Note: the PDK is modified. The flow below ran on IHP SG13G2 with a modified .lib file, in which the cells' delays, pin capacitances and power were randomly rescaled. The results are therefore not those of the original IHP SG13G2. The other PDK files (.lef, .gds, wire RC) are unchanged.

## src/rtl/fft_pkg.sv

```systemverilog
// Shared types and constants for the FFT sample framer and its frame bank.
package fft_pkg;

  typedef enum logic {
    FILL = 1'b0,
    HOLD = 1'b1
  } framer_state_e;

  localparam int DEFAULT_SAMPLES = 16;
  localparam int DEFAULT_WIDTH   = 3;

  // Width of a sample index; never narrower than one bit.
  function automatic int idx_width(input int samples);
    return (samples > 2) ? $clog2(samples) : 1;
  endfunction

endpackage

```

## src/rtl/fft_frame_bank.sv

```systemverilog
// SAMPLES x WIDTH register file: one indexed write port, full parallel read-out.
module fft_frame_bank
  import fft_pkg::*;
#(
  parameter int SAMPLES = DEFAULT_SAMPLES,
  parameter int WIDTH   = DEFAULT_WIDTH
) (
  input  logic                          clk,
  input  logic                          rst_n,
  input  logic                          wr_en_i,
  input  logic [idx_width(SAMPLES)-1:0] wr_idx_i,
  input  logic [WIDTH-1:0]              wr_data_i,
  output logic [WIDTH-1:0]              rd_data_o [SAMPLES-1:0]
);

  logic [WIDTH-1:0] mem_q [SAMPLES-1:0];

  // NOTE: the buffer is reset on purpose so a discarded frame never leaks out;
  // this costs a reset pin per flop, which is why memories are usually left unreset.
  always_ff @(posedge clk or negedge rst_n) begin
    if (!rst_n) begin
      for (int i = 0; i < SAMPLES; i++) mem_q[i] <= '0;
    end else if (wr_en_i) begin
      mem_q[wr_idx_i] <= wr_data_i;
    end
  end

  assign rd_data_o = mem_q;

endmodule

```

## src/rtl/fft_sample_framer.sv

```systemverilog
// Collects serial samples into SAMPLES-long frames for the FFT reorder stage.
// Define FFT_FRAMER_PINGPONG_EN for a second bank so filling continues while a frame is presented.
module fft_sample_framer
  import fft_pkg::*;
#(
  parameter int SAMPLES = DEFAULT_SAMPLES,
  parameter int WIDTH   = DEFAULT_WIDTH
) (
  input  logic             clk,
  input  logic             rst_n,
  input  logic [WIDTH-1:0] sample_in,
  input  logic             sample_valid,
  output logic             sample_ready,
  output logic [WIDTH-1:0] frame_out [SAMPLES-1:0],
  output logic             frame_valid,
  input  logic             frame_ack,
  output logic [7:0]       frame_count
);

  localparam int               IDX_W    = idx_width(SAMPLES);
  localparam logic [IDX_W-1:0] LAST_IDX = IDX_W'(SAMPLES - 1);

  logic [IDX_W-1:0] wr_idx_q, wr_idx_d;
  logic [7:0]       frame_count_q, frame_count_d;
  logic             accept;
  logic             frame_done;

  assign accept     = sample_valid && sample_ready;
  assign frame_done = accept && (wr_idx_q == LAST_IDX);

  // SAMPLES is a power of two, so the index wraps to 0 on its own after the last sample.
  always_comb begin
    wr_idx_d      = accept ? wr_idx_q + 1'b1 : wr_idx_q;
    frame_count_d = frame_done ? frame_count_q + 8'd1 : frame_count_q;
  end

  always_ff @(posedge clk or negedge rst_n) begin
    if (!rst_n) begin
      wr_idx_q      <= '0;
      frame_count_q <= '0;
    end else begin
      wr_idx_q      <= wr_idx_d;
      frame_count_q <= frame_count_d;
    end
  end

  assign frame_count = frame_count_q;

`ifdef FFT_FRAMER_PINGPONG_EN
  // wr_bank_q: bank being filled; rd_bank_q: oldest full bank, the one presented.
  logic [1:0]       full_q, full_d;
  logic             wr_bank_q, wr_bank_d;
  logic             rd_bank_q, rd_bank_d;
  logic [WIDTH-1:0] bank0_data [SAMPLES-1:0];
  logic [WIDTH-1:0] bank1_data [SAMPLES-1:0];

  assign sample_ready = ~&full_q;
  assign frame_valid  = full_q[rd_bank_q];

  // Ack and completion are applied independently, so a same-edge pair hands over with no gap.
  always_comb begin
    full_d    = full_q;
    wr_bank_d = wr_bank_q;
    rd_bank_d = rd_bank_q;
    if (frame_valid && frame_ack) begin
      full_d[rd_bank_q] = 1'b0;
      rd_bank_d         = ~rd_bank_q;
    end
    if (frame_done) begin
      full_d[wr_bank_q] = 1'b1;
      wr_bank_d         = ~wr_bank_q;
    end
  end

  always_ff @(posedge clk or negedge rst_n) begin
    if (!rst_n) begin
      full_q    <= '0;
      wr_bank_q <= 1'b0;
      rd_bank_q <= 1'b0;
    end else begin
      full_q    <= full_d;
      wr_bank_q <= wr_bank_d;
      rd_bank_q <= rd_bank_d;
    end
  end

  fft_frame_bank #(.SAMPLES(SAMPLES), .WIDTH(WIDTH)) u_bank0 (
    .clk       (clk),
    .rst_n     (rst_n),
    .wr_en_i   (accept && !wr_bank_q),
    .wr_idx_i  (wr_idx_q),
    .wr_data_i (sample_in),
    .rd_data_o (bank0_data)
  );

  fft_frame_bank #(.SAMPLES(SAMPLES), .WIDTH(WIDTH)) u_bank1 (
    .clk       (clk),
    .rst_n     (rst_n),
    .wr_en_i   (accept && wr_bank_q),
    .wr_idx_i  (wr_idx_q),
    .wr_data_i (sample_in),
    .rd_data_o (bank1_data)
  );

  always_comb begin
    for (int i = 0; i < SAMPLES; i++) begin
      frame_out[i] = rd_bank_q ? bank1_data[i] : bank0_data[i];
    end
  end
`else
  framer_state_e state_q, state_d;

  // Both outputs decode the state register only, keeping sample_ready free of input paths.
  assign sample_ready = (state_q == FILL);
  assign frame_valid  = (state_q == HOLD);

  // NOTE: assigning state_d before the case gives every path a value, so no latch is inferred.
  always_comb begin
    state_d = state_q;
    case (state_q)
      FILL:    if (frame_done) state_d = HOLD;
      HOLD:    if (frame_ack)  state_d = FILL;
      default: state_d = FILL;
    endcase
  end

  always_ff @(posedge clk or negedge rst_n) begin
    if (!rst_n) state_q <= FILL;
    else        state_q <= state_d;
  end

  fft_frame_bank #(.SAMPLES(SAMPLES), .WIDTH(WIDTH)) u_bank (
    .clk       (clk),
    .rst_n     (rst_n),
    .wr_en_i   (accept),
    .wr_idx_i  (wr_idx_q),
    .wr_data_i (sample_in),
    .rd_data_o (frame_out)
  );
`endif

endmodule
```

## config.mk

```make
export PLATFORM = ihp-sg13g2
export DESIGN_NAME = fft_sample_framer
export DESIGN_NICKNAME = d
export VERILOG_FILES = /design/src/rtl/fft_pkg.sv /design/src/rtl/fft_frame_bank.sv /design/src/rtl/fft_sample_framer.sv
export SDC_FILE = /design/constraint.sdc
export NUM_CORES = 1
export LEC_CHECK = 0
export ABC_CLOCK_PERIOD_IN_PS = 2600
export BUFFER_PORTS_ARGS = -buffer_cell sg13g2_buf_4
export CORE_ASPECT_RATIO = 1.4
export CORE_MARGIN = 17
export CORE_UTILIZATION = 40
export DETAILED_ROUTE_END_ITERATION = 6
export LIB_FILES = /design/modified/sg13g2_stdcell_typ_1p20V_25C.lib
export PLACE_DENSITY_LB_ADDON = 0.08
export SLEW_MARGIN = 10
export SYNTH_ARGS = -nofsm -noshare
export SYNTH_HDL_FRONTEND = slang
export SYNTH_SLANG_ARGS = --single-unit
```

## constraint.sdc

```tcl
create_clock -name clk -period 2.6 [get_ports clk]
set_clock_uncertainty 0.05 [all_clocks]
set_input_delay 0.13 -clock clk [delete_from_list [all_inputs] [get_ports clk]]
set_output_delay 0.13 -clock clk [all_outputs]
set_load 0.005 [all_outputs]
```

## ihp-sg13g2_excerpts/config.mk

```make
# From ihp-sg13g2/config.mk (excerpt)
# A value set with ?= is a default, which the design's own settings replace.
export DONT_USE_CELLS += \
sg13g2_lgcp_1 \
sg13g2_sighold \
sg13g2_slgcp_1 \
sg13g2_dfrbp_2
export MIN_ROUTING_LAYER    ?= Metal2
export MAX_ROUTING_LAYER    ?= Metal5
```

## ihp-sg13g2_excerpts/tech.lef

```lef
# From ihp-sg13g2/lef/sg13g2_tech.lef (excerpt)
LAYER Metal2
  TYPE ROUTING ;
  DIRECTION VERTICAL ;
  PITCH 0.48 ;
  WIDTH 0.20 ;
END Metal2
LAYER Metal3
  TYPE ROUTING ;
  DIRECTION HORIZONTAL ;
  PITCH 0.42 ;
  WIDTH 0.20 ;
END Metal3
LAYER Metal4
  TYPE ROUTING ;
  DIRECTION VERTICAL ;
  PITCH 0.48 ;
  WIDTH 0.20 ;
END Metal4
LAYER Metal5
  TYPE ROUTING ;
  DIRECTION HORIZONTAL ;
  PITCH 0.42 ;
  WIDTH 0.20 ;
END Metal5
# From ihp-sg13g2/lef/sg13g2_stdcell.lef (excerpt)
SITE CoreSite
  CLASS CORE ;
  SIZE 0.48 BY 3.78 ;
END CoreSite
```

## ihp-sg13g2_excerpts/setRC.tcl

```tcl
# From ihp-sg13g2/setRC.tcl (excerpt)
# kohm/um and pF/um, for estimates until the routed wires are extracted.
set_layer_rc -layer Metal2 -resistance 2.53519E-03 -capacitance 1.69121E-04
set_layer_rc -layer Metal3 -resistance 1.54329E-03 -capacitance 1.82832E-04
set_layer_rc -layer Metal4 -resistance 6.31424E-04 -capacitance 1.66454E-04
set_layer_rc -layer Metal5 -resistance 6.84051E-04 -capacitance 8.57431E-05
set_wire_rc -signal -resistance 2.07259E-03 -capacitance 1.73072E-04
set_wire_rc -clock -resistance 2.48603E-03 -capacitance 1.44812E-04
```

## ihp-sg13g2_excerpts/modified/cells.lib

```liberty
/* Modified .lib (not the original IHP SG13G2 values) */
/* An excerpt, not the whole library; the values are the modified ones that the flow read. It holds,
   for a selection of cell families, the type with the most total area after synthesis. Some cells
   of the worst setup path after synthesis are included. Some of that path's arcs have their delay
   table, with only the index points near the path's slews and loads. Where several tables fit an
   arc's edges, the slowest sets its delay; tables that set no delay on this path are left out.
   Further tables are examples, with their first few index points only. Other cells, attributes and
   tables are omitted. */
/* /design/modified/sg13g2_stdcell_typ_1p20V_25C.lib (modified) */
library (sg13g2_stdcell_typ_1p20V_25C) {
  delay_model : table_lookup;
  capacitive_load_unit (1,pf);
  leakage_power_unit : "1pW";
  time_unit : "1ns";
  voltage_unit : "1V";
  nom_voltage : 1.2;
  power_lut_template (POWER_7x7ds1) {
    variable_1 : input_transition_time;
    variable_2 : total_output_net_capacitance;
  }
  lu_table_template (TIMING_DELAY_7x7ds1) {
    variable_1 : input_net_transition;
    variable_2 : total_output_net_capacitance;
  }
  power_lut_template (passive_POWER_7x1ds1) {
    variable_1 : input_transition_time;
  }
  cell (sg13g2_and2_1) {
    area : 9.072;
    cell_leakage_power : 108.712;
    pin (X) {
      direction : "output";
      function : "(A*B)";
      timing () {
        related_pin : "A";
        timing_sense : positive_unate;
        timing_type : combinational;
        cell_rise (TIMING_DELAY_7x7ds1) {
          index_1 ("0.0186, 0.0966");
          index_2 ("0.001, 0.0234");
          values ( \
            "0.117347, 0.239095", \
            "0.174322, 0.297794" \
          );
        }
      }
    }
    pin (A) {
      direction : "input";
      capacitance : 0.00259341;
    }
    pin (B) {
      direction : "input";
      capacitance : 0.00258684;
    }
  }
  cell (sg13g2_buf_1) {
    area : 7.2576;
    cell_leakage_power : 112.523;
    pin (X) {
      direction : "output";
      function : "A";
      timing () {
        related_pin : "A";
        timing_sense : positive_unate;
        timing_type : combinational;
        cell_rise (TIMING_DELAY_7x7ds1) {
          index_1 ("0.0186, 0.0966");
          index_2 ("0.001, 0.0234, 0.039");
          values ( \
            "0.0979108, 0.227171, 0.313015", \
            "0.163459, 0.293979, 0.379964" \
          );
        }
      }
    }
    pin (A) {
      direction : "input";
      capacitance : 0.00156174;
    }
  }
  cell (sg13g2_dfrbpq_1) {
    area : 48.9888;
    cell_leakage_power : 724.933;
    pin (Q) {
      direction : "output";
      function : "IQ";
      timing () {
        related_pin : "CLK";
        timing_sense : non_unate;
        timing_type : rising_edge;
        cell_fall (TIMING_DELAY_7x7ds1) {
          index_1 ("0.0186, 0.0966, 0.174");
          index_2 ("0.001, 0.0234");
          values ( \
            "0.180513, 0.244668", \
            "0.224516, 0.288818", \
            "0.254097, 0.318365" \
          );
        }
      }
    }
    pin (CLK) {
      direction : "input";
      capacitance : 0.00188338;
      internal_power () {
        rise_power (passive_POWER_7x1ds1) {
          index_1 ("0.0186, 0.0966");
          values ( \
            "0.00850604, 0.00820859" \
          );
        }
      }
    }
    pin (D) {
      direction : "input";
      capacitance : 0.000965342;
    }
    pin (RESET_B) {
      direction : "input";
      capacitance : 0.00345893;
    }
    ff (IQ,IQN) {
      clear : "RESET_B'";
      clocked_on : "CLK";
      next_state : "D";
    }
  }
  cell (sg13g2_inv_1) {
    area : 5.4432;
    cell_leakage_power : 62.3732;
    pin (Y) {
      direction : "output";
      function : "!(A)";
      timing () {
        related_pin : "A";
        timing_sense : negative_unate;
        timing_type : combinational;
        cell_rise (TIMING_DELAY_7x7ds1) {
          index_1 ("0.0186, 0.0966, 0.174");
          index_2 ("0.001, 0.0234");
          values ( \
            "0.0287906, 0.118856", \
            "0.0557668, 0.178331", \
            "0.069243, 0.225442" \
          );
        }
      }
    }
    pin (A) {
      direction : "input";
      capacitance : 0.00255203;
    }
  }
  cell (sg13g2_mux2_1) {
    area : 18.144;
    cell_leakage_power : 278.363;
    pin (X) {
      direction : "output";
      function : "(!S*A0)+(S*A1)";
      timing () {
        related_pin : "A0";
        timing_sense : positive_unate;
        timing_type : combinational;
        cell_rise (TIMING_DELAY_7x7ds1) {
          index_1 ("0.0186, 0.0966, 0.174");
          index_2 ("0.001, 0.0234, 0.039");
          values ( \
            "0.118199, 0.223855, 0.290267", \
            "0.171331, 0.277485, 0.344041", \
            "0.207488, 0.314977, 0.381748" \
          );
        }
      }
      internal_power () {
        related_pin : "S";
        rise_power (POWER_7x7ds1) {
          index_1 ("0.0186, 0.0966");
          index_2 ("0.001, 0.0234");
          values ( \
            "0.011709, 0.0122", \
            "0.0115912, 0.0120573" \
          );
        }
      }
    }
    pin (A0) {
      direction : "input";
      capacitance : 0.00191858;
    }
    pin (A1) {
      direction : "input";
      capacitance : 0.00199038;
    }
    pin (S) {
      direction : "input";
      capacitance : 0.00348471;
    }
  }
  cell (sg13g2_nand2_1) {
    area : 7.2576;
    cell_leakage_power : 65.8089;
    pin (Y) {
      direction : "output";
      function : "!(A*B)";
    }
    pin (A) {
      direction : "input";
      capacitance : 0.00268391;
    }
    pin (B) {
      direction : "input";
      capacitance : 0.00276965;
    }
  }
  cell (sg13g2_nand3b_1) {
    area : 12.7008;
    pin (Y) {
      direction : "output";
      function : "!(!A_N*B*C)";
      timing () {
        related_pin : "A_N";
        timing_sense : positive_unate;
        timing_type : combinational;
        cell_fall (TIMING_DELAY_7x7ds1) {
          index_1 ("0.0186, 0.0966");
          index_2 ("0.001, 0.0234");
          values ( \
            "0.124121, 0.348913", \
            "0.175566, 0.400388" \
          );
        }
      }
    }
    pin (A_N) {
      direction : "input";
      capacitance : 0.00206698;
    }
    pin (B) {
      direction : "input";
      capacitance : 0.00276497;
    }
    pin (C) {
      direction : "input";
      capacitance : 0.00278055;
    }
  }
  cell (sg13g2_nand4_1) {
    area : 10.8864;
    pin (Y) {
      direction : "output";
      function : "!(A*B*C*D)";
      timing () {
        related_pin : "D";
        timing_sense : negative_unate;
        timing_type : combinational;
        cell_fall (TIMING_DELAY_7x7ds1) {
          index_1 ("0.0966, 0.174, 0.3294");
          index_2 ("0.001, 0.0234");
          values ( \
            "0.177334, 0.472676", \
            "0.206195, 0.510901", \
            "0.248559, 0.577044" \
          );
        }
      }
    }
    pin (A) {
      direction : "input";
      capacitance : 0.00267006;
    }
    pin (B) {
      direction : "input";
      capacitance : 0.00279962;
    }
    pin (C) {
      direction : "input";
      capacitance : 0.00281704;
    }
    pin (D) {
      direction : "input";
      capacitance : 0.00278939;
    }
  }
  cell (sg13g2_nor2_1) {
    area : 7.2576;
    cell_leakage_power : 76.2896;
    pin (Y) {
      direction : "output";
      function : "!(A+B)";
    }
    pin (A) {
      direction : "input";
      capacitance : 0.00200685;
    }
    pin (B) {
      direction : "input";
      capacitance : 0.00192658;
    }
  }
  cell (sg13g2_nor4_2) {
    area : 21.7728;
    pin (Y) {
      direction : "output";
      function : "!(A+B+C+D)";
      timing () {
        related_pin : "C";
        timing_sense : negative_unate;
        timing_type : combinational;
        cell_rise (TIMING_DELAY_7x7ds1) {
          index_1 ("0.174, 0.3294, 0.6408");
          index_2 ("0.001, 0.0468");
          values ( \
            "0.169093, 0.537823", \
            "0.19854, 0.601309", \
            "0.237539, 0.716226" \
          );
        }
      }
    }
    pin (A) {
      direction : "input";
      capacitance : 0.00380086;
    }
    pin (B) {
      direction : "input";
      capacitance : 0.00377333;
    }
    pin (C) {
      direction : "input";
      capacitance : 0.00374356;
    }
    pin (D) {
      direction : "input";
      capacitance : 0.00365242;
    }
  }
  cell (sg13g2_o21ai_1) {
    area : 9.072;
    cell_leakage_power : 94.98;
    pin (Y) {
      direction : "output";
      function : "!((A1+A2)*B1)";
      timing () {
        related_pin : "A1";
        timing_sense : negative_unate;
        timing_type : combinational;
        cell_rise (TIMING_DELAY_7x7ds1) {
          index_1 ("0.0186, 0.0966, 0.174");
          index_2 ("0.001, 0.0234");
          values ( \
            "0.136357, 0.456199", \
            "0.194511, 0.522305", \
            "0.232323, 0.578881" \
          );
        }
      }
    }
    pin (A1) {
      direction : "input";
      capacitance : 0.00279839;
    }
    pin (A2) {
      direction : "input";
      capacitance : 0.0027727;
    }
    pin (B1) {
      direction : "input";
      capacitance : 0.00266399;
    }
  }
  cell (sg13g2_or2_1) {
    area : 9.072;
    cell_leakage_power : 78.1286;
    pin (X) {
      direction : "output";
      function : "(A+B)";
      timing () {
        related_pin : "A";
        timing_sense : positive_unate;
        timing_type : combinational;
        cell_rise (TIMING_DELAY_7x7ds1) {
          index_1 ("0.0186, 0.0966, 0.174");
          index_2 ("0.001, 0.0234, 0.039");
          values ( \
            "0.071022, 0.15415, 0.208875", \
            "0.117848, 0.201635, 0.256428", \
            "0.148046, 0.232929, 0.287669" \
          );
        }
      }
    }
    pin (A) {
      direction : "input";
      capacitance : 0.00165406;
    }
    pin (B) {
      direction : "input";
      capacitance : 0.00153907;
    }
  }
  cell (sg13g2_xnor2_1) {
    area : 14.5152;
    cell_leakage_power : 169.447;
    pin (Y) {
      direction : "output";
      function : "!(A^B)";
      timing () {
        related_pin : "B";
        timing_sense : positive_unate;
        timing_type : combinational;
        when : "A";
        cell_fall (TIMING_DELAY_7x7ds1) {
          index_1 ("0.0966, 0.174, 0.3294");
          index_2 ("0.001, 0.0234, 0.039");
          values ( \
            "0.165293, 0.314217, 0.415726", \
            "0.198349, 0.349113, 0.450587", \
            "0.245742, 0.400702, 0.501917" \
          );
        }
      }
      internal_power () {
        related_pin : "B";
        rise_power (POWER_7x7ds1) {
          index_1 ("0.0186, 0.0966, 0.174");
          index_2 ("0.001, 0.0234, 0.039");
          values ( \
            "0.00795466, 0.0079216, 0.00774113", \
            "0.00761747, 0.00777512, 0.00773681", \
            "0.00762305, 0.00778906, 0.00773407" \
          );
        }
      }
    }
    pin (A) {
      direction : "input";
      capacitance : 0.0037666;
    }
    pin (B) {
      direction : "input";
      capacitance : 0.00340917;
    }
  }
}
```

# results with the modified .lib
-- Cells and area after synthesis, for the excerpt's cell types
- cells by type (library cell ; number ; area (µm²)):
    dfrbpq_1 ; 61 ; 2988.3
    mux2_1 ; 48 ; 870.9
    xnor2_1 ; 9 ; 130.6
    nand2_1 ; 12 ; 87.1
    buf_1 ; 6 ; 43.5
    nor2_1 ; 5 ; 36.3
    nor4_2 ; 1 ; 21.8
    and2_1 ; 2 ; 18.1
    o21ai_1 ; 2 ; 18.1
    inv_1 ; 3 ; 16.3
    nand3b_1 ; 1 ; 12.7
    nand4_1 ; 1 ; 10.9
    or2_1 ; 1 ; 9.1
    types not in the excerpt (10) ; 20 ; 212.3
    total ; 172 ; 4476.1

-- Worst setup path after synthesis, arc by arc
No wires, ideal clock.
- kind: register -> register
- launch clock arrival: 0.0000 ns
- arc by arc (library cell ; timing arc ; transitions ; slew at the input (ns) ; fanout ; load capacitance (pF) ; cell delay (ns) ; output arrival (ns)):
    dfrbpq_1 ; CLK -> Q ; rise -> fall ; 0.0000 ; 5 ; 0.0143 ; 0.2081 ; 0.2081
    nand3b_1 ; A_N -> Y ; fall -> fall ; 0.0616 ; 5 ; 0.0142 ; 0.2850 ; 0.4931
    nor4_2 ; C -> Y ; fall -> rise ; 0.2346 ; 6 ; 0.0179 ; 0.3217 ; 0.8148
    nand4_1 ; D -> Y ; rise -> fall ; 0.2929 ; 1 ; 0.0034 ; 0.2731 ; 1.0880
    xnor2_1 ; B -> Y ; fall -> fall ; 0.1522 ; 1 ; 0.0010 ; 0.1888 ; 1.2768
- data arrival time: 1.2768 ns
- required time: 2.3982 ns
- slack: 1.1214 ns

# results with the modified .lib
==> metrics.csv <==
metric;value;unit
status;finished with violations;
failed_checks;fanout limit;
cp.required;3.03;ns
clock-root-buffer;buf_4;
dp.final_hpwl;6.55;mm
clk_latency;0.62;ns
utilization;0.558;
nFillCells;558;
h-tree-depth;4;
die_area;19600;µm²
port_buffers;64;
critPathCaptureType;register;
wl;8.32;mm
initial_core_util;0.417;
rsz0062_at_grt;false;
n_antenna_cell;0;
die_h;159;µm
synth_cells;172;
dp_slack;0.908;ns
io_pins;65;
r2r_cells;4;
hold_start;frame_count[7];
max_freq;547;MHz
min_period_over_period;0.704;
gp_congestion;0.525;
holdPathStages;1;
cp_max_fo;6;
worstPathCellList;dlygate4sd3_1 > buf_4 > nand3b_1 > nor4_2 > nand4_1 > xnor2_1;
antenna_found_initial;0;
layout.nets;278;
gr-total-overflow;0;
ys_warn_count;1;
grt_max_degree;17;
num_rows;32;
die_w;123;µm
core;10700;µm²
grt_pass1_wl;13.3;mm
finalHoldViolCount;0;
path_clk_slew;0.06;ns
avgSynthCellArea;26.0;µm²
syn_area;4480;µm²
grt_use_total;0.0636;
crit_slowest_cell;dlygate4sd3_1;
drc;0;
yosysTopAreaCellShare;0.668;
reg2reg_from;frame_valid;
timing.hold.ws;0.311;ns
ys_seq_area_frac;0.668;
worst_pin_slew;0.403;ns
startpoint_type;input pin;
rrSetupSlack;0.88;ns
synth_top_area_cell;dfrbpq_1;
final_layout_size_suffix_gt1_frac;0.338;
wl_per_cell;30.6;µm
slowest_delay;0.68;ns
regToRegEndpoint;frame_count[7];
fin_ws;0.771;ns
total_power;3.00;mW
fin_tns_setup;0;ns
via_per_inst;5.90;
post-cts-setup-buffer-count;0;
synth_nets;179;
drtIter0Drc;75;
ir_worst_vdd;0.00212;V
p_per_area;501;nW/µm²
synth_cell_types;23;
holdPathEnd;frame_count[7];
dr.pass1.iters;4;
drv_fanout;1;
vias;1606;
critPathKind;input pin to register;
setup_viol;0;
cts_tree;built;
ant_nets;0;
grt_pass1_vias;1800;
relSlewSlack;0.839;
netlist_top_cells_area;dfrbpq_1 67%, mux2_1 19%, xnor2_1 2.9%;
area_growth;34.0;%
hold_class;register to register;
leakage;379;nW
cts_buffers;17;
worstPathArrival;2.26;ns
synth_seq_cells;61;
well_tap_count;0;
cap_violations;0;
slew_viol_final;0;
clock_path_buffers;2;
cp_num_buf_inv;2;
critPathTopFamily;simple AND/OR/NAND/NOR gates;
clock-sinks;61;
fin_crit;1.83;ns
==> cell usage after synthesis, drive strengths merged <==
cell type and n:
dfrbpq 61, mux2 48, nand2 12, xnor2 9, buf 7, nor2 7, nand2b 6, nor2b 4
inv 3, nor3 3, and2 2, nand3 2, o21ai 2, xor2 2, nand3b 1, nand4 1
nor4 1, or2 1
==> how the worst max path moves through the flow <==
stage                     slack [ns]             end          from  depth (start not counted)
final                           0.77  frame_count[7]  sample_valid                          6
after global routing            0.59  frame_count[7]  sample_valid                          6
after CTS                       0.80  frame_count[7]  sample_valid                          6
after detailed placement        0.91  frame_count[7]   frame_valid                          4
after global placement          0.96  frame_count[7]  sample_valid                          5
after floorplan                 1.12  frame_count[7]   frame_valid                          4
==> final cells by class <==
| type | instances | area (µm²) | area share |
|---|---|---|---|
| flip-flops and latches | 61 | 2990 | 0.498 |
| multi-input cells | 101 | 1420 | 0.237 |
| clock buffers | 20 | 419 | 0.0699 |
| inverters | 3 | 16.3 | 0.00272 |
| repair buffers | 87 | 1150 | 0.192 |
==> layer usage <==
| layer | share of wire | wire length, µm | global-route usage | vias to the layer above |
|---|---|---|---|---|
| Metal4 | 0.0032 | 27 | 0 | 0 |
| Metal1 | - | - | - | 835 |
| Metal3 | 0.41 | 3390 | 0.0918 | 8 |
| Metal2 | 0.59 | 4900 | 0.173 | 763 |
| Metal5 | 0 | 0 | 0 | - |
==> sequential cells by signal, summed over array words and instances, names as in the netlist <==
register          count
wr_idx_q              4
frame_count           8
u_bank.rd_data_o     48
frame_valid           1
==> stage by stage <==
stage          cell area (µm²)  cells
6_report                  6000    272
5_1_grt                   6000    272
2_1_floorplan             4480    172
3_5_place_dp              5480    246
3_3_place_gp              5480    246
4_1_cts                   6000    272
==> power breakdown <==
group          internal [mW]  switching, mW  total, mW
Clock                  0.425          0.197      0.623
Sequential              1.40          0.137       1.53
Combinational          0.608          0.240      0.848
==> logic make-up after synthesis <==
group                  share of synthesized area
AO/OA/AOI/OAI                            0.00405
XOR/XNOR                                  0.0357
buffers and inverters                     0.0154
flip-flops                                 0.668
multiplexers                               0.195
AND/OR/NAND/NOR                           0.0827
==> cells in the final DEF, fill, tap and decap left out, types with 2 or more instances in the layout <==
cell | netlist | layout
buf_8 | 0 | 16
xor2_1 | 2 | 2
xnor2_1 | 9 | 9
o21ai_1 | 2 | 2
and2_1 | 2 | 2
nor2_2 | 2 | 2
inv_1 | 3 | 3
nor2_1 | 5 | 5
dlygate4sd3_1 | 0 | 6
nand3_1 | 2 | 2
dfrbpq_1 | 61 | 61
nand2_1 | 12 | 12
buf_4 | 0 | 65
nor3_1 | 2 | 2
mux2_1 | 48 | 48
buf_1 | 6 | 15
nand2b_1 | 5 | 5
buf_2 | 1 | 5
nor2b_1 | 3 | 3
==> repair_timing <==
| action | 4_1_cts | 5_1_grt |
|---|---|---|
| resized for setup | 0 | 0 |
| endpoints found under the hold margin | 21 | 0 |
| hold buffers | 6 | 0 |
Note: power is estimated with default switching activity, not from simulation.
